===== src/rtl/button_debounce.sv =====
// Push-button conditioner: two-flop synchronizer, stability-count debouncer,
// press/release/long-press strobes and a wrapping press counter.
module button_debounce #(
   parameter int DEBOUNCE_CYCLES = 1000000,
   parameter int LONG_CYCLES     = 100000000
) (
   input  logic       CLK100MHZ,
   input  logic       CPU_RESETN,
   input  logic       BTN,
   output logic       btn_level,
   output logic       press_pulse,
   output logic       release_pulse,
   output logic       long_press,
   output logic [7:0] press_count
);

   localparam logic [23:0] DB_LAST   = 24'(DEBOUNCE_CYCLES - 1);
   localparam logic [26:0] HOLD_LAST = 27'(LONG_CYCLES - 1);

   typedef enum logic [1:0] {
      RELEASED = 2'b00,
      PRESSED  = 2'b01,
      HELD     = 2'b10
   } state_t;

   logic        sync_meta_r;
   logic        sync_r;
   logic [23:0] db_cnt_r;
   logic        btn_level_r;
   logic        differ_s;
   logic        accept_s;
   logic        rise_s;
   logic        fall_s;

   state_t      state_r;
   state_t      state_s;
   logic [26:0] hold_cnt_r;
   logic [26:0] hold_cnt_s;
   logic        press_pulse_r;
   logic        press_pulse_s;
   logic        release_pulse_r;
   logic        release_pulse_s;
   logic        long_press_r;
   logic        long_press_s;
   logic [7:0]  press_count_r;
   logic [7:0]  press_count_s;

   // Two-flop synchronizer for the asynchronous button input
   always_ff @(posedge CLK100MHZ or negedge CPU_RESETN) begin
      if (!CPU_RESETN) begin
         sync_meta_r <= 1'b0;
         sync_r      <= 1'b0;
      end else begin
         sync_meta_r <= BTN;
         sync_r      <= sync_meta_r;
      end
   end

   assign differ_s = (sync_r != btn_level_r);
   assign accept_s = differ_s && (db_cnt_r == DB_LAST);
   assign rise_s   = accept_s && sync_r;
   assign fall_s   = accept_s && !sync_r;

   // Stability counter: any return to the current level restarts the count
   always_ff @(posedge CLK100MHZ or negedge CPU_RESETN) begin
      if (!CPU_RESETN) begin
         db_cnt_r    <= 24'd0;
         btn_level_r <= 1'b0;
      end else if (!differ_s) begin
         db_cnt_r    <= 24'd0;
      end else if (accept_s) begin
         db_cnt_r    <= 24'd0;
         btn_level_r <= sync_r;
      end else begin
         db_cnt_r    <= db_cnt_r + 24'd1;
      end
   end

   // Press-state next-state and strobe decode; release beats long-press
   always_comb begin
      state_s         = state_r;
      hold_cnt_s      = hold_cnt_r;
      press_pulse_s   = 1'b0;
      release_pulse_s = 1'b0;
      long_press_s    = 1'b0;
      press_count_s   = press_count_r;
      case (state_r)
         RELEASED: begin
            if (rise_s) begin
               state_s       = PRESSED;
               hold_cnt_s    = 27'd0;
               press_pulse_s = 1'b1;
               press_count_s = press_count_r + 8'd1;
            end else begin
               state_s       = RELEASED;
            end
         end
         PRESSED: begin
            if (fall_s) begin
               state_s         = RELEASED;
               release_pulse_s = 1'b1;
            end else if (hold_cnt_r == HOLD_LAST) begin
               state_s         = HELD;
               long_press_s    = 1'b1;
            end else begin
               hold_cnt_s      = hold_cnt_r + 27'd1;
            end
         end
         HELD: begin
            if (fall_s) begin
               state_s         = RELEASED;
               release_pulse_s = 1'b1;
            end else begin
               state_s         = HELD;
            end
         end
         default: begin
            state_s = RELEASED;
         end
      endcase
   end

   // State, hold counter and registered outputs
   always_ff @(posedge CLK100MHZ or negedge CPU_RESETN) begin
      if (!CPU_RESETN) begin
         state_r         <= RELEASED;
         hold_cnt_r      <= 27'd0;
         press_pulse_r   <= 1'b0;
         release_pulse_r <= 1'b0;
         long_press_r    <= 1'b0;
         press_count_r   <= 8'd0;
      end else begin
         state_r         <= state_s;
         hold_cnt_r      <= hold_cnt_s;
         press_pulse_r   <= press_pulse_s;
         release_pulse_r <= release_pulse_s;
         long_press_r    <= long_press_s;
         press_count_r   <= press_count_s;
      end
   end

   assign btn_level     = btn_level_r;
   assign press_pulse   = press_pulse_r;
   assign release_pulse = release_pulse_r;
   assign long_press    = long_press_r;
   assign press_count   = press_count_r;

endmodule


===== config.mk =====
export PLATFORM = asap7
export DESIGN_NAME = button_debounce
export DESIGN_NICKNAME = d
export VERILOG_FILES = /design/src/rtl/button_debounce.sv
export SDC_FILE = /design/constraint.sdc
export NUM_CORES = 1
export LEC_CHECK = 0
export BUFFER_PORTS_ARGS = -buffer_cell BUFx2_ASAP7_75t_R
export CAP_MARGIN = 10
export CORE_MARGIN = 0.5
export CORE_UTILIZATION = 45
export CORNER = WC
export CTS_CLUSTER_SIZE = 12
export DETAILED_ROUTE_END_ITERATION = 10
export SETUP_SLACK_MARGIN = 50.0
export SYNTH_ARGS = -nofsm -noshare
export SYNTH_HDL_FRONTEND = slang
export SYNTH_SLANG_ARGS = --single-unit

===== constraint.sdc =====
# times in ps, capacitances in fF
create_clock -name CLK100MHZ -period 760 [get_ports CLK100MHZ]
set_clock_uncertainty 10 [all_clocks]
set_input_delay 152 -clock CLK100MHZ [delete_from_list [all_inputs] [get_ports CLK100MHZ]]
set_output_delay 152 -clock CLK100MHZ [all_outputs]
set_load 5 [all_outputs]

===== asap7_excerpts/config.mk =====
# Some lines of asap7/config.mk
# The design's config.mk overrides what is set with ?=.
export DONT_USE_CELLS          = *x1p*_ASAP7* *xp*_ASAP7*
export DONT_USE_CELLS          += SDF* ICG*
export MIN_ROUTING_LAYER       ?= M2
export MIN_CLK_ROUTING_LAYER   ?= M4
export MAX_ROUTING_LAYER       ?= M7

===== asap7_excerpts/tech.lef =====
# Some lines of asap7/lef/asap7_tech_1x_201209.lef
LAYER M1
  TYPE ROUTING ;
  DIRECTION VERTICAL ;
  PITCH 0.036 ;
  WIDTH 0.018 ;
END M1
LAYER M2
  TYPE ROUTING ;
  DIRECTION HORIZONTAL ;
  WIDTH 0.018 ;
  PITCH 0.045 0.036 ;
END M2
LAYER M3
  TYPE ROUTING ;
  DIRECTION VERTICAL ;
  PITCH 0.036 ;
  WIDTH 0.018 ;
END M3
LAYER M4
  TYPE ROUTING ;
  DIRECTION HORIZONTAL ;
  PITCH 0.048 ;
  WIDTH 0.024 ;
END M4
LAYER M5
  TYPE ROUTING ;
  DIRECTION VERTICAL ;
  PITCH 0.048 ;
  WIDTH 0.024 ;
END M5
LAYER M6
  TYPE ROUTING ;
  DIRECTION HORIZONTAL ;
  PITCH 0.064 ;
  WIDTH 0.032 ;
END M6
LAYER M7
  TYPE ROUTING ;
  DIRECTION VERTICAL ;
  PITCH 0.064 ;
  WIDTH 0.032 ;
  TYPE ROUTING ;
  DIRECTION VERTICAL ;
END M7
# Some lines of asap7/lef/asap7sc7p5t_28_R_1x_220121a.lef
SITE asap7sc7p5t
  CLASS CORE ;
  SIZE 0.054 BY 0.270 ;
END asap7sc7p5t

===== asap7_excerpts/setRC.tcl =====
# Some lines of asap7/setRC.tcl
# kohm/um and fF/um, for estimates until the routed wires are extracted.
set_layer_rc -layer M2 -resistance 4.62311E-02 -capacitance 1.84542E-01
set_layer_rc -layer M3 -resistance 3.63251E-02 -capacitance 1.53955E-01
set_layer_rc -layer M4 -resistance 2.03083E-02 -capacitance 1.89434E-01
set_layer_rc -layer M5 -resistance 1.93005E-02 -capacitance 1.71593E-01
set_layer_rc -layer M6 -resistance 1.18619E-02 -capacitance 1.76146E-01
set_layer_rc -layer M7 -resistance 1.25311E-02 -capacitance 1.47030E-01
set_wire_rc -signal -resistance 3.23151E-02 -capacitance 1.73323E-01
set_wire_rc -clock -resistance 5.13971E-02 -capacitance 1.44549E-01

===== asap7_excerpts/cells.lib =====
/* An excerpt, not the whole library; the values are those that the flow read. It holds, for a
   selection of cell families, the type with the most total area after synthesis (run 1). Some cells
   of the worst setup path after layout (run 1) are included. Delay tables are given for some arcs
   of that path. Units and nominal conditions, the same in each file, are given once. Other cells,
   attributes and tables are omitted. */
/* asap7/lib/NLDM/asap7sc7p5t_AO_RVT_SS_nldm_211120.lib.gz */
library (asap7sc7p5t_AO_RVT_SS_nldm_211120) {
  delay_model : table_lookup;
  capacitive_load_unit (1,ff);
  leakage_power_unit : "1pW";
  time_unit : "1ps";
  voltage_unit : "1V";
  input_threshold_pct_fall : 50;
  input_threshold_pct_rise : 50;
  nom_temperature : 100;
  nom_voltage : 0.63;
  output_threshold_pct_fall : 50;
  output_threshold_pct_rise : 50;
  slew_lower_threshold_pct_fall : 10;
  slew_lower_threshold_pct_rise : 10;
  slew_upper_threshold_pct_fall : 90;
  slew_upper_threshold_pct_rise : 90;
  operating_conditions (PVT_0P63V_100C) {
    process : 1;
    temperature : 100;
    voltage : 0.63;
  }
  lu_table_template (delay_template_7x7_x1) {
    variable_1 : input_net_transition;
    variable_2 : total_output_net_capacitance;
  }
  cell (AOI21x1_ASAP7_75t_R) {
    area : 0.11664;
    pin (Y) {
      direction : output;
      function : "(!A1 * !B) + (!A2 * !B)";
      timing () {
        related_pin : "A2";
        timing_sense : negative_unate;
        timing_type : combinational;
        cell_rise (delay_template_7x7_x1) {
          index_1 ("5, 10, 20, 40, 80, 160, 320");
          index_2 ("0.36, 0.72, 1.44, 2.88, 5.76, 11.52, 23.04");
          values ( \
            "12.5109, 14.838, 19.4455, 28.5967, 46.8341, 83.2848, 156.095", \
            "13.9075, 16.2542, 20.8773, 30.0598, 48.3105, 84.7338, 157.555", \
            "16.424, 18.8221, 23.4439, 32.6812, 50.951, 87.3792, 160.26", \
            "19.9613, 22.8421, 28.1972, 37.7186, 55.9967, 92.5412, 165.263", \
            "24.6821, 28.2825, 34.9589, 46.445, 66.3129, 102.806, 175.137", \
            "30.551, 35.4307, 43.721, 58.2718, 82.5245, 122.307, 196.061", \
            "38.846, 44.9548, 55.9164, 74.4732, 104.993, 154.73, 236.706" \
          );
        }
      }
    }
    pin (A1) {
      direction : input;
      capacitance : 1.02945;
    }
    pin (A2) {
      direction : input;
      capacitance : 0.885352;
    }
    pin (B) {
      direction : input;
      capacitance : 1.06635;
    }
  }
}
/* asap7/lib/NLDM/asap7sc7p5t_SEQ_RVT_SS_nldm_220123.lib */
library (asap7sc7p5t_SEQ_RVT_SS_nldm_220123) {
  cell (DFFASRHQNx1_ASAP7_75t_R) {
    area : 0.37908;
    leakage_power () {
      value : 4004.39;
    }
    pin (QN) {
      direction : output;
      function : "IQN";
    }
    pin (CLK) {
      direction : input;
      capacitance : 0.433982;
    }
    pin (D) {
      direction : input;
      capacitance : 0.527811;
    }
    pin (RESETN) {
      direction : input;
      capacitance : 0.704025;
    }
    pin (SETN) {
      direction : input;
      capacitance : 1.02641;
    }
    ff (IQN,IQNN) {
      clear : "!SETN";
      clocked_on : "CLK";
      next_state : "!D";
      preset : "!RESETN";
    }
  }
}
/* asap7/lib/NLDM/asap7sc7p5t_SIMPLE_RVT_SS_nldm_211120.lib.gz */
library (asap7sc7p5t_SIMPLE_RVT_SS_nldm_211120) {
  lu_table_template (delay_template_7x7_x1) {
    variable_1 : input_net_transition;
    variable_2 : total_output_net_capacitance;
  }
  cell (NAND2x1_ASAP7_75t_R) {
    area : 0.08748;
    leakage_power () {
      value : 1019.9;
    }
    pin (Y) {
      direction : output;
      function : "(!A) + (!B)";
    }
    pin (A) {
      direction : input;
      capacitance : 0.924899;
    }
    pin (B) {
      direction : input;
      capacitance : 0.924444;
    }
  }
  cell (OR4x1_ASAP7_75t_R) {
    area : 0.10206;
    leakage_power () {
      value : 1032.95;
    }
    pin (Y) {
      direction : output;
      function : "(A) + (B) + (C) + (D)";
    }
    pin (A) {
      direction : input;
      capacitance : 0.553988;
    }
    pin (B) {
      direction : input;
      capacitance : 0.50988;
    }
    pin (C) {
      direction : input;
      capacitance : 0.505853;
    }
    pin (D) {
      direction : input;
      capacitance : 0.524946;
    }
  }
  cell (OR5x1_ASAP7_75t_R) {
    area : 0.11664;
    pin (Y) {
      direction : output;
      function : "(A) + (B) + (C) + (D) + (E)";
      timing () {
        related_pin : "E";
        timing_sense : positive_unate;
        timing_type : combinational;
        cell_fall (delay_template_7x7_x1) {
          index_1 ("5, 10, 20, 40, 80, 160, 320");
          index_2 ("0.72, 1.44, 2.88, 5.76, 11.52, 23.04, 46.08");
          values ( \
            "70.6392, 77.7301, 88.9244, 106.953, 137.914, 195.008, 306.718", \
            "71.802, 78.8959, 90.0949, 108.141, 139.049, 196.184, 307.888", \
            "73.7134, 80.7947, 91.9709, 110.042, 140.961, 198.074, 309.776", \
            "76.7967, 83.8743, 95.0801, 113.129, 144.065, 201.161, 312.884", \
            "81.9727, 89.0235, 100.183, 118.266, 149.24, 206.321, 318.036", \
            "88.1221, 95.5176, 107.078, 125.597, 156.849, 214.146, 325.878", \
            "95.083, 102.879, 114.881, 134.086, 166.15, 224.027, 336.241" \
          );
        }
      }
    }
    pin (A) {
      direction : input;
      capacitance : 0.483058;
    }
    pin (B) {
      direction : input;
      capacitance : 0.434739;
    }
    pin (C) {
      direction : input;
      capacitance : 0.433194;
    }
    pin (D) {
      direction : input;
      capacitance : 0.434474;
    }
    pin (E) {
      direction : input;
      capacitance : 0.47167;
    }
  }
}

# After elaboration in Yosys (flattened, before gate mapping)
# Cells that the tools add are included.
totals:
  regBits: 67
  output_inout_bits: 12
classes:
  reduce_logical: 10
  n_mux: 18
  n_eq_ne: 9
  addsub: 3
op_table:
  columns: ["cell", "count"]
  rows:
  - ["$mux 27", 3]
  - ["$pmux 27 s2", 1]
  - ["$mux 24", 2]
  - ["$add 27x1->27 const B", 1]
  - ["$eq 27x27->1 const B", 1]
  - ["$add 24x1->24 const B", 1]
  - ["$eq 24x20->1 const B", 1]
  - ["$add 8x1->8 const B", 1]
  - ["$mux 1", 8]
  - ["$mux 2", 3]
  - ["$ne 2x2->1 const B", 3]
  - ["$pmux 2 s3", 1]
  - ["$reduce_and 2->1", 2]
  - ["$reduce_and 4->1", 1]
  - ["$logic_and 1x1->1", 3]
  - ["$ne 3x3->1 const B", 1]
  - ["$eq 2x1->1 const B", 1]
  - ["$eq 2x2->1 const B", 1]
  - ["$logic_not 2->1", 1]
  - ["$reduce_bool 2->1", 1]
  - ["$reduce_or 2->1", 1]
  - ["$logic_not 1->1", 1]
  - ["$ne 1x1->1", 1]

# Depth between registers and ports, before layout
# Gate-level depths: netlist (run 1).
depth:
  ltp_word: 5
  ltp_mapped: 9
  ltp_nobuf: 7

# Least setup slack after synthesis (run 1)
# No wires, ideal clock.
synth_timing:
  path_kind: "flip-flop to flip-flop"
  startpoint: "register db_cnt_r[0]"
  endpoint: "register db_cnt_r[20]"
  n_path_buf: 1
  arrival_time_ps: 529.4
  path_stages_with_launch: 8
  setup_slack_ps: 185.6
  setup_ps: 35.1
  required_ps: 714.9
  cell_sequence: "DFFASRHQNx1 > OR5x1 > OR5x1 > OR3x1 > BUFx3 > OR4x1 > NAND2x1 > AND3x2"
synth_between:
  elab_chain_len: 4
synth_rtl:
  columns: ["element", "line_no", "text"]
  rows:
  - ["from (decl)", "28", "logic [23:0] db_cnt_r;"]
  - ["from (signal assigned)", "75", "db_cnt_r <= db_cnt_r + 24'd1;"]
  - ["parallel branches: the longest is 2 deep, another holds $add 24x1->24", null, null]
  - ["$mux 24 (*)", "71", "end else if (accept_s) begin"]
  - ["$mux 24 (*)", "69", "end else if (!differ_s) begin"]
# Mark *: on every way between the ends.
# A chain may end at the register's enable or synchronous reset.

# Worst setup path in the final report (run 1)
layout_timing:
  startpoint: "register db_cnt_r[0]"
  endpoint: "register hold_cnt_r[19]"
layout_between:
  elab_chain_len: 5
layout_rtl:
  columns: ["element", "line_no", "text"]
  rows:
  - ["$eq 24x20->1 (*)", "60", "assign accept_s = differ_s && (db_cnt_r == DB_LAST);"]
  - ["$logic_and 1x1->1 (*)", "60", null]
  - ["$logic_and 1x1->1 (on tied branches)", "62, 61", null]
  - ["$ne 2x2->1 (no line)", null, null]
  - ["$reduce_and 4->1 (no line) (*)", null, null]
  - ["to (signal assigned)", "134", "hold_cnt_r <= hold_cnt_s;"]
  - ["to (decl)", "37", "logic [26:0] hold_cnt_r;"]
# Every way passes the cells marked *; elsewhere a longest branch is shown, timed or not.

# Cells and area after synthesis (run 1), for the excerpt's cell types
synth_cell_usage:
  columns: ["lib_cell", "count", "area_um2"]
  rows:
  - ["DFFASRHQNx1", 67, 25.398]
  - ["OR4x1", 25, 2.552]
  - ["NAND2x1", 27, 2.362]
  - ["OR5x1", 11, 1.283]
  - ["AOI21x1", 10, 1.166]
  - ["types not in the excerpt (26)", 215, 20.222]
  - ["all cells", 355, 52.984]

# Worst setup path after layout (run 1), arc by arc
# With extracted wires. A load is pins plus wire; the timer also models wire resistance, so a delay can differ from the table's value at that load.
layout_launch:
  path_kind: "flip-flop to flip-flop"
  launch_clock_arrival_ps: 88.7
layout_arcs:
  columns: ["lib_cell", "pins", "edges", "wire_delay_in_ps", "in_slew_ps", "fanout", "output_load_fF", "arc_delay_ps"]
  rows:
  - ["DFFASRHQNx1", "CLK->QN", "rise->fall", 0.0, 30.4, 5, 3.50, 117.3]
  - ["OR5x1", "E->Y", "fall->fall", 0.2, 67.0, 6, 4.88, 110.8]
  - ["OR4x1", "B->Y", "fall->fall", 0.5, 72.0, 1, 0.72, 66.5]
  - ["OR4x1", "B->Y", "fall->fall", 0.1, 23.1, 5, 4.25, 80.9]
  - ["OA21x2", "B->Y", "fall->fall", 0.3, 60.1, 27, 24.24, 96.3]
  - ["OR4x1", "B->Y", "fall->fall", 6.1, 141.6, 1, 1.02, 79.6]
  - ["AOI21x1", "A2->Y", "fall->rise", 0.1, 28.1, 1, 0.65, 20.0]
layout_path_end:
  arrival_time_ps: 667.5
  required_ps: 807.7
  setup_slack_ps: 140.2

==> results.sh, run 1 <==
export IMPL_hold_violations=0
export IMPL_post_dp_cell_area_um2=58.4
export IMPL_syn_cell_area_um2=53.0
export IMPL_drcViolationCount=0
export IMPL_track_usage=0.0879
export IMPL_tns_ps=0
export IMPL_cts_setup_buffers=0
export IMPL_required_ps=808
export IMPL_worst_path_max_fanout=27
export IMPL_power_leakage_uw=0.619
export IMPL_fin_nets=439
export IMPL_synth_flop_cell="DFFASRHQNx1"
export IMPL_cts_root_buf="BUFx4"
export IMPL_seqCellArea_um2=25.4
export IMPL_cts_buffers=9
export IMPL_vdd_ir_drop_max_uv=985
export IMPL_numPortBuffers=14
export IMPL_htreeDepth=3
export IMPL_avgSynthCellArea_um2=0.149
export IMPL_row_count=40
export IMPL_wl_per_cell_um=1.80
export IMPL_hold_buffers=0
export IMPL_hold_path_depth=1
export IMPL_rr_startpoint="db_cnt_r[0]"
export IMPL_dp_cells=505
export IMPL_wirelength_um=937
export IMPL_pre_cts_slack_ps=144
export IMPL_utilization=0.516
export IMPL_vias=3588
export IMPL_status="finished, final reports clean"
export IMPL_ys_types=31
export IMPL_synth_yosys_seq_area_share=0.479
export IMPL_area_growth_pct=13.6
export IMPL_grt_overflow=0
export IMPL_stdcell_count=521
export IMPL_rrSetupSlack_ps=140
export IMPL_grt_max_degree=47
export IMPL_rsz0062_at_grt="no"
export IMPL_drive_gt1_frac=0.202
export IMPL_clock_path_buffers=2
export IMPL_critPathLaunchType="register"
export IMPL_cts_tree="done"
export IMPL_r2r_end="hold_cnt_r[19]"
export IMPL_period_share=0.816
export IMPL_multi_input_area_um2=25.3
export IMPL_min_period_ps=620
export IMPL_grt_pass1_vias=3233
export IMPL_max_slew_margin_rel=0.334
export IMPL_fin_area_um2=60.2
export IMPL_max_stage_delay_ps=117
export IMPL_hp_class="input pin to register"
export IMPL_antenna_left=0
export IMPL_yosysWarnings=1
export IMPL_critPathArrivalTime_ps=668
export IMPL_hold_start="BTN"
export IMPL_slew_viol_final=0
export IMPL_max_freq_mhz=1610
export IMPL_fill_cells=640
export IMPL_netlist_instances=355
export IMPL_routed_via_density=6.89
export IMPL_path_class="register to register"
export IMPL_crit_chain="OR5x1, OR4x1, OR4x1, OA21x2, OR4x1, AOI21x1"
export IMPL_hpwl_um=657
export IMPL_worst_slack_ps=140
export IMPL_end_kind="register"
export IMPL_slowest_stage="DFFASRHQNx1"
export IMPL_worstSkewPairLatency_ps=90
export IMPL_dieArea_um2=140
export IMPL_cpMostUsedCell="OR4x1"
export IMPL_dieWidth_um=11.9
export IMPL_postCtsResizedCells=0
export IMPL_ys_ff_latch=67
export IMPL_worstHoldEndpoint="sync_meta_r"
export IMPL_drt_pass1_iterations=4
export IMPL_initial_core_util=0.454
export IMPL_setup_viol=0
export IMPL_coreArea_um2=117
export IMPL_ff2ff_path_depth=6
export IMPL_synthArstFlopShare=1.00
export IMPL_power_density_nw_per_um2=1870
export IMPL_fp_dieH_um=11.9
export IMPL_initialDrtViolationCount=104
export IMPL_finalWeightedCongestion=0.548
export IMPL_cap_violations=0
export IMPL_clkTransAtPathRegs_ps=30
export IMPL_grt_pass1_wl_um=1560
export IMPL_worst_slew_pin_slew_ps=213
export IMPL_cts_sink_count=67
export IMPL_ios=15
export IMPL_antenna_cells=0
[registers in the layout, summed over array words and instances, names as in the netlist, 2 cells and up]
name	count
hold_cnt_r	27
db_cnt_r	24
press_count	8
state_r	2
[worst max-delay path by stage]
stage / end / from
detailed placement: hold_cnt_r[3] / db_cnt_r[0]
global placement: hold_cnt_r[4] / db_cnt_r[0]
floorplan: db_cnt_r[20] / db_cnt_r[0]
CTS: hold_cnt_r[4] / db_cnt_r[0]
finish: hold_cnt_r[19] / db_cnt_r[0]
global route: hold_cnt_r[3] / db_cnt_r[0]
[area by class of cell]
type	count	area share
inverters	30	0.0220
multi-input cells	246	0.420
repair buffers	15	0.0184
flip-flops and latches	67	0.422
well taps	80	0.0387
clock buffers	16	0.0303
tie cells	67	0.0487
[stage by stage]
step | total power, uW | hold WS [ps]
after floorplan | 51.1 | 57.2
after global placement | 53.1 | 58.6
after detailed placement | 53.1 | 58.6
after CTS | 113 | 48.5
after global routing | 117 | 43.6
final | 112 | 50.8
[Yosys cell counts (11+ instances only)]
master	instances	area share
AND2x2	13	0.021
AND3x1	20	0.033
AO21x1	12	0.020
DFFASRHQNx1	67	0.48
INVx1	29	0.024
NAND2x1	27	0.045
NOR2x1	17	0.028
OA21x2	16	0.031
OAI21x1	19	0.042
OR2x2	14	0.023
OR3x1	25	0.041
OR4x1	25	0.048
OR5x1	11	0.024
[worst max-delay path: cells and delay by family (launching register included)]
family | cells | cell delay (ps)
AND/OR/NAND/NOR | 4 | 338
flip-flops | 1 | 117
AO/OA/AOI/OAI | 2 | 116
[cells in the final DEF (no fill, tap or decap), drive strengths merged]
cell type | Yosys | layout
NOR3 | 3 | 3
XNOR2 | 9 | 9
AOI21 | 10 | 10
OAI22 | 2 | 2
NAND2 | 27 | 27
OAI21 | 19 | 19
NOR2 | 17 | 17
NAND3 | 1 | 1
AND5 | 5 | 5
TIEHI | 1 | 67
AND2 | 13 | 13
INV | 30 | 30
OR2 | 14 | 14
OR4 | 25 | 25
AO21 | 12 | 12
OR3 | 25 | 25
XOR2 | 4 | 4
OR5 | 11 | 11
OA21 | 16 | 16
AOI211 | 2 | 2
AND4 | 8 | 8
DFFASRHQN | 67 | 67
OA211 | 1 | 1
AND3 | 21 | 21
AO31 | 1 | 1
BUF | 11 | 31
[per-layer routing]
metal	global-route usage	up-vias	wire length [um]
M5	0.0300	0	19
M6	0	0	0
M3	0.162	158	444
M2	0.229	2060	407
M1	-	1352	-
M4	0.0148	18	64
M7	0	-	0
[power by group]
part / total (uW) / switching, uW / internal, uW
combinational: 5.81 / 4.30 / 1.04
sequential: 46.0 / 0.530 / 45.4
clock: 60.6 / 27.1 / 33.5
total: 112 / 31.9 / 79.9
[kinds of logic after synthesis]
group | count (synthesis) | synth area share
xor+xnor | 13 | 0.0399
simple gates | 170 | 0.304
flops | 67 | 0.479
compound gates | 63 | 0.133
buf+inv | 41 | 0.0424
other cells | 1 | 0.000826
Note: power is estimated with default switching activity, not from simulation.
==> inputs of run 2 (changes only) <==
ABC_AREA = 1   (was default)
clock period = 600 ps   (was 760 ps; I/O delays follow)
==> results.sh, run 2 <==
export IMPL_fp_dieH_um=13.7
export IMPL_synth_flop_cell="DFFASRHQNx1"
export IMPL_max_stage_delay_ps=106
export IMPL_slew_viol_final=0
export IMPL_end_kind="register"
export IMPL_rsz0062_at_grt="yes"
export IMPL_initial_core_util=0.453
export IMPL_grt_max_degree=48
export IMPL_dieWidth_um=13.7
export IMPL_antenna_cells=0
export IMPL_wl_m4_um=66
export IMPL_grt_pass1_wl_um=2150
export IMPL_finalWeightedCongestion=0.566
export IMPL_cts_tree="done"
export IMPL_clock_path_buffers=2
export IMPL_yosysWarnings=1
export IMPL_synth_area_leaders="DFFASRHQNx1, NAND2x1, NOR2x1"
export IMPL_drt_m2_wl_um=595
export IMPL_layout_commonest_cell="NAND2x1"
export IMPL_initialDrtViolationCount=88
export IMPL_numPortBuffers=14
export IMPL_grt_pass1_vias=4438
export IMPL_row_count=47
export IMPL_worst_path_max_fanout=11
export IMPL_synth_top_cell_area_share=0.348
export IMPL_coreArea_um2=161
export IMPL_critPathLaunchType="register"
export IMPL_antenna_left=0
export IMPL_synth_yosys_seq_area_share=0.348
export IMPL_pre_cts_slack_ps=71.0
export IMPL_startpoint="hold_cnt_r[1]"
export IMPL_hold_buffers=0
export IMPL_required_ps=652
export IMPL_max_slew_margin_rel=0.284
export IMPL_wl_per_cell_um=1.69
export IMPL_tns_ps=0
export IMPL_vias=4729
export IMPL_power_leakage_uw=0.838
export IMPL_syn_cell_area_um2=73.0
export IMPL_cts_sink_count=67
export IMPL_path_class="register to register"
export IMPL_worstSkewPairLatency_ps=92
export IMPL_synth_common_cells="NAND2x1, NOR2x1, INVx1, DFFASRHQNx1, OAI21x1"
export IMPL_post_synth_top_count_cell="NAND2x1"
export IMPL_worst_slew_pin_slew_ps=229
export IMPL_avgSynthCellArea_um2=0.129
export IMPL_largest_reg_flops=27
export IMPL_power_density_nw_per_um2=1750
export IMPL_vdd_ir_drop_max_uv=924
export IMPL_status="finished, final reports clean"
export IMPL_hold_violations=0
export IMPL_dieArea_um2=189
export IMPL_ys_ff_latch=67
export IMPL_dr_wl_m3_um=587
export IMPL_fin_nets=653
export IMPL_ios=15
export IMPL_slowest_stage="DFFASRHQNx1"
export IMPL_rr_startpoint="hold_cnt_r[1]"
export IMPL_netlist_instances=567
export IMPL_cts_buffers=9
export IMPL_area_growth_pct=10.0
export IMPL_hp_class="input pin to register"
export IMPL_crit_chain="NOR2x1, NAND2x1, NOR2x1, BUFx3, NAND3x1, AND2x2, OA21x2, NAND2x1, NAND2x2"
export IMPL_layout_common_cells="NAND2x1, NOR2x1, INVx1"
export IMPL_cap_violations=0
export IMPL_drt_pass1_iterations=4
export IMPL_regMostFlops="hold_cnt_r"
export IMPL_htreeDepth=3
export IMPL_hold_ws_ps=15.6
export IMPL_drive_gt1_frac=0.182
export IMPL_hpwl_um=950
export IMPL_hold_start="BTN"
export IMPL_synth_largest_area_cell="DFFASRHQNx1"
export IMPL_routed_via_density=6.31
export IMPL_worst_slack_ps=70.1
export IMPL_drcViolationCount=0
export IMPL_clkTransAtPathRegs_ps=33
export IMPL_utilization=0.499
export IMPL_synthArstFlopShare=1.00
export IMPL_period_share=0.883
export IMPL_track_usage=0.0871
export IMPL_cts_root_buf="BUFx4"
export IMPL_wirelength_um=1270
export IMPL_max_freq_mhz=1890
export IMPL_min_period_ps=530
export IMPL_critPathArrivalTime_ps=582
export IMPL_setup_viol=0
export IMPL_ys_types=29
export IMPL_grt_overflow=0
## run 2: critical path, delay by kind of cell (launching register included)
kind            cells  cell delay (ps)
compound gates      1               33
buf+inv             1               55
flops               1              106
simple gates        7              294
## run 2: report_power, final
| group | total [uW] | switching [uW] | internal [uW] | leakage [uW] |
|---|---|---|---|---|
| sequential | 57.9 | 0.476 | 57.3 | 0.122 |
| combinational | 8.04 | 6.09 | 1.27 | 0.686 |
| clock | 74.8 | 36.5 | 38.2 | 0.0302 |
| total | 141 | 43.1 | 96.8 | 0.838 |
## run 2: metal layers
| metal | GRT usage | part of all wire | vias up |
|---|---|---|---|
| M1 | - | - | 1877 |
| M2 | 0.231 | 0.47 | 2697 |
| M3 | 0.159 | 0.46 | 142 |
| M4 | 0.0150 | 0.052 | 13 |
| M5 | 0.0228 | 0.013 | 0 |
| M6 | 0 | 0 | 0 |
| M7 | 0 | 0 | - |
## run 2: cell families after synthesis
kind of cell / Yosys count / synth area share
and+or+nand+nor: 305 / 0.417
xor gates and xnor gates: 13 / 0.0288
AOI/OAI and AO/OA: 85 / 0.130
buffers and inverters: 96 / 0.0767
other: 1 / 0.000599
DFF: 67 / 0.348
## run 2: per-stage QoR
step                      power [uW]  instance area, um2  std cells
after floorplan                 65.0                75.9        633
after detailed placement        67.7                78.5        732
after CTS                        143                80.2        748
after global routing             147                80.4        749
after global placement          67.6                78.5        732
final                            141                80.4        749
## run 2: what timing repair did
item | CTS | global route
setup buffers | 0 | 1
resized for setup | 0 | 1
hold endpoints to repair | 0 | 0
setup endpoints to repair | 0 | 27
## run 2: area by class of cell
| type | count | area, um2 |
|---|---|---|
| clock inverter | 3 | 0.233 |
| multi-input combinational | 403 | 42.0 |
| fill | 920 | 80.7 |
| tap | 94 | 2.74 |
| inverter | 75 | 3.32 |
| clock buffer | 13 | 1.55 |
| timing repair buffer | 27 | 2.20 |
| tie | 67 | 2.93 |
| sequential | 67 | 25.4 |
## run 2: path summary, 6_finish.rpt
kind	end	slack, ps	cells after the start
setup / recovery	hold_cnt_r[14]	70	9
hold / removal	sync_meta_r	16	1
setup reg to reg	hold_cnt_r[14]	70	9
hold reg to reg	sync_r	61	1
max in group asynchronous	db_cnt_r[8]	372	2
min in group asynchronous	hold_cnt_r[22]	51	1
==> inputs of run 3 (changes only) <==
CTS_BUF_LIST = BUFx2_ASAP7_75t_R   (was default)
==> results.sh, run 3 (same netlist as run 2, synthesis figures left out) <==
export IMPL_hp_class="input pin to register"
export IMPL_max_slew_margin_rel=0.285
export IMPL_hold_ws_ps=30.3
export IMPL_numPortBuffers=14
export IMPL_setup_viol=0
export IMPL_fin_area_um2=79.9
export IMPL_initial_core_util=0.453
export IMPL_vdd_ir_drop_max_uv=616
export IMPL_cts_buffers=9
export IMPL_grt_pass1_vias=4444
export IMPL_dieArea_um2=189
export IMPL_max_freq_mhz=1890
export IMPL_rsz0062_at_grt="no"
export IMPL_grt_overflow=0
export IMPL_vias=4746
export IMPL_status="finished, final reports clean"
export IMPL_worst_path_max_fanout=27
export IMPL_hold_violations=0
export IMPL_power_frac_comb=0.069
export IMPL_worst_slew_pin_slew_ps=229
export IMPL_regMostFlops="hold_cnt_r"
export IMPL_post_dp_cell_area_um2=78.5
export IMPL_required_ps=658
export IMPL_power_leakage_uw=0.826
export IMPL_end_kind="register"
export IMPL_tns_ps=0
export IMPL_min_period_ps=530
export IMPL_swShare=0.367
export IMPL_fp_dieH_um=13.7
export IMPL_layout_common_cells="NAND2x1, NOR2x1, INVx1"
export IMPL_grt_pass1_wl_um=2150
export IMPL_fill_cells=928
export IMPL_fin_nets=656
export IMPL_dieWidth_um=13.7
export IMPL_p_int_uw=74.3
export IMPL_antenna_cells=0
export IMPL_cts_sink_count=67
export IMPL_grt_max_degree=48
export IMPL_slew_viol_final=0
export IMPL_clkTransAtPathRegs_ps=57
export IMPL_wirelength_um=1270
export IMPL_routed_via_density=6.31
export IMPL_largest_reg_flops=27
export IMPL_power_density_nw_per_um2=1490
export IMPL_drcViolationCount=0
export IMPL_finalWeightedCongestion=0.566
export IMPL_htreeDepth=3
export IMPL_worstSkewPairLatency_ps=99
export IMPL_ios=15
export IMPL_seqPwrFrac=0.485
export IMPL_power_switching_uw=43.6
export IMPL_critPathArrivalTime_ps=588
export IMPL_clock_path_buffers=2
export IMPL_hpwl_um=950
export IMPL_cap_violations=0
export IMPL_wl_per_cell_um=1.69
export IMPL_track_usage=0.0872
export IMPL_pwr_share_clk=0.446
export IMPL_coreArea_um2=161
export IMPL_drt_pass1_iterations=4
export IMPL_period_share=0.883
export IMPL_cts_tree="done"
export IMPL_cts_root_buf="BUFx2"
export IMPL_row_count=47
export IMPL_antenna_left=0
export IMPL_path_class="register to register"
export IMPL_area_growth_pct=9.46
export IMPL_critPathLaunchType="register"
export IMPL_layout_commonest_cell="NAND2x1"
export IMPL_drive_gt1_frac=0.185
export IMPL_initialDrtViolationCount=77
==> run 3: cell types whose count changed in the layout (fill, tap and decap cells not counted) <==
cell    before  now
BUFx10       1    0
BUFx2       22   34
BUFx4        9    0
BUFx8        2    0
INVx2        1    4
==> run 3: path summary, 6_finish.rpt <==
kind,start,endpoint,slack [ps],depth (start not counted)
min,BTN,sync_meta_r,30,2
min in group asynchronous,CPU_RESETN,hold_cnt_r[22],40,1
max reg2reg,db_cnt_r[18],hold_cnt_r[12],70,11
max,db_cnt_r[18],hold_cnt_r[12],70,11
min reg2reg,sync_meta_r,sync_r,60,1
max in group asynchronous,CPU_RESETN,db_cnt_r[8],379,2
==> run 3: metal layers <==
| layer | GRT usage | vias to the layer above | wire (um) |
|---|---|---|---|
| M7 | 0 | - | 0 |
| M6 | 0 | 0 | 0 |
| M5 | 0.0228 | 0 | 17 |
| M4 | 0.0156 | 11 | 69 |
| M3 | 0.159 | 163 | 588 |
| M2 | 0.231 | 2689 | 593 |
| M1 | - | 1883 | - |
==> run 3: power by group through the flow <==
stage / Sequential (uW) / Combinational (uW) / Clock (uW)
4_1_cts: 57.6 / 8.12 / 54.9
3_5_place_dp: 59.6 / 8.02 / 0
2_1_floorplan: 59.6 / 5.49 / 0
5_1_grt: 57.6 / 9.04 / 58.2
3_3_place_gp: 59.6 / 7.99 / 0
6_report: 57.6 / 8.25 / 52.9
==> run 3: final cells by class <==
class                           instances  area [um2]  share of cell area
Clock buffer                           10       0.729             0.00912
Clock inverter                          6       0.408             0.00511
Inverter                               75        3.32              0.0416
Multi-Input combinational cell        403        42.0               0.525
Sequential cell                        67        25.4               0.318
Tap cell                               94        2.74              0.0343
Tie cell                               67        2.93              0.0367
Timing Repair Buffer                   30        2.42              0.0303
==> run 3: repair_timing <==
| action | CTS | global route |
|---|---|---|
| resized for setup | 0 | 1 |
| setup endpoints to repair | 0 | 27 |
| endpoints found under the hold margin | 1 | 0 |
| setup buffers | 0 | 3 |
| hold buffers | 1 | 0 |
==> run 3: worst max-delay path: stages (launching register included) <==
cell and delay [ps]:
DFFASRHQNx1 120, NOR2x1 42, NAND2x1 38, INVx1 35, NAND2x2 32, NOR2x2 27
NAND2x1 26, OAI21x1 24, NAND2x2 23, BUFx6f 53, OAI21x1 34, NAND2x2 20
==> run 3: per-stage QoR <==
stage | util | std cells | worst slack, ps | power [uW]
after floorplan | - | 633 | 119 | 65.0
after global placement | 0.487 | 732 | 78.2 | 67.6
after detailed placement | 0.487 | 732 | 71.0 | 67.7
after CTS | 0.495 | 749 | 63.3 | 121
after global routing | 0.496 | 752 | 48.4 | 125
final | 0.496 | 752 | 70.5 | 119
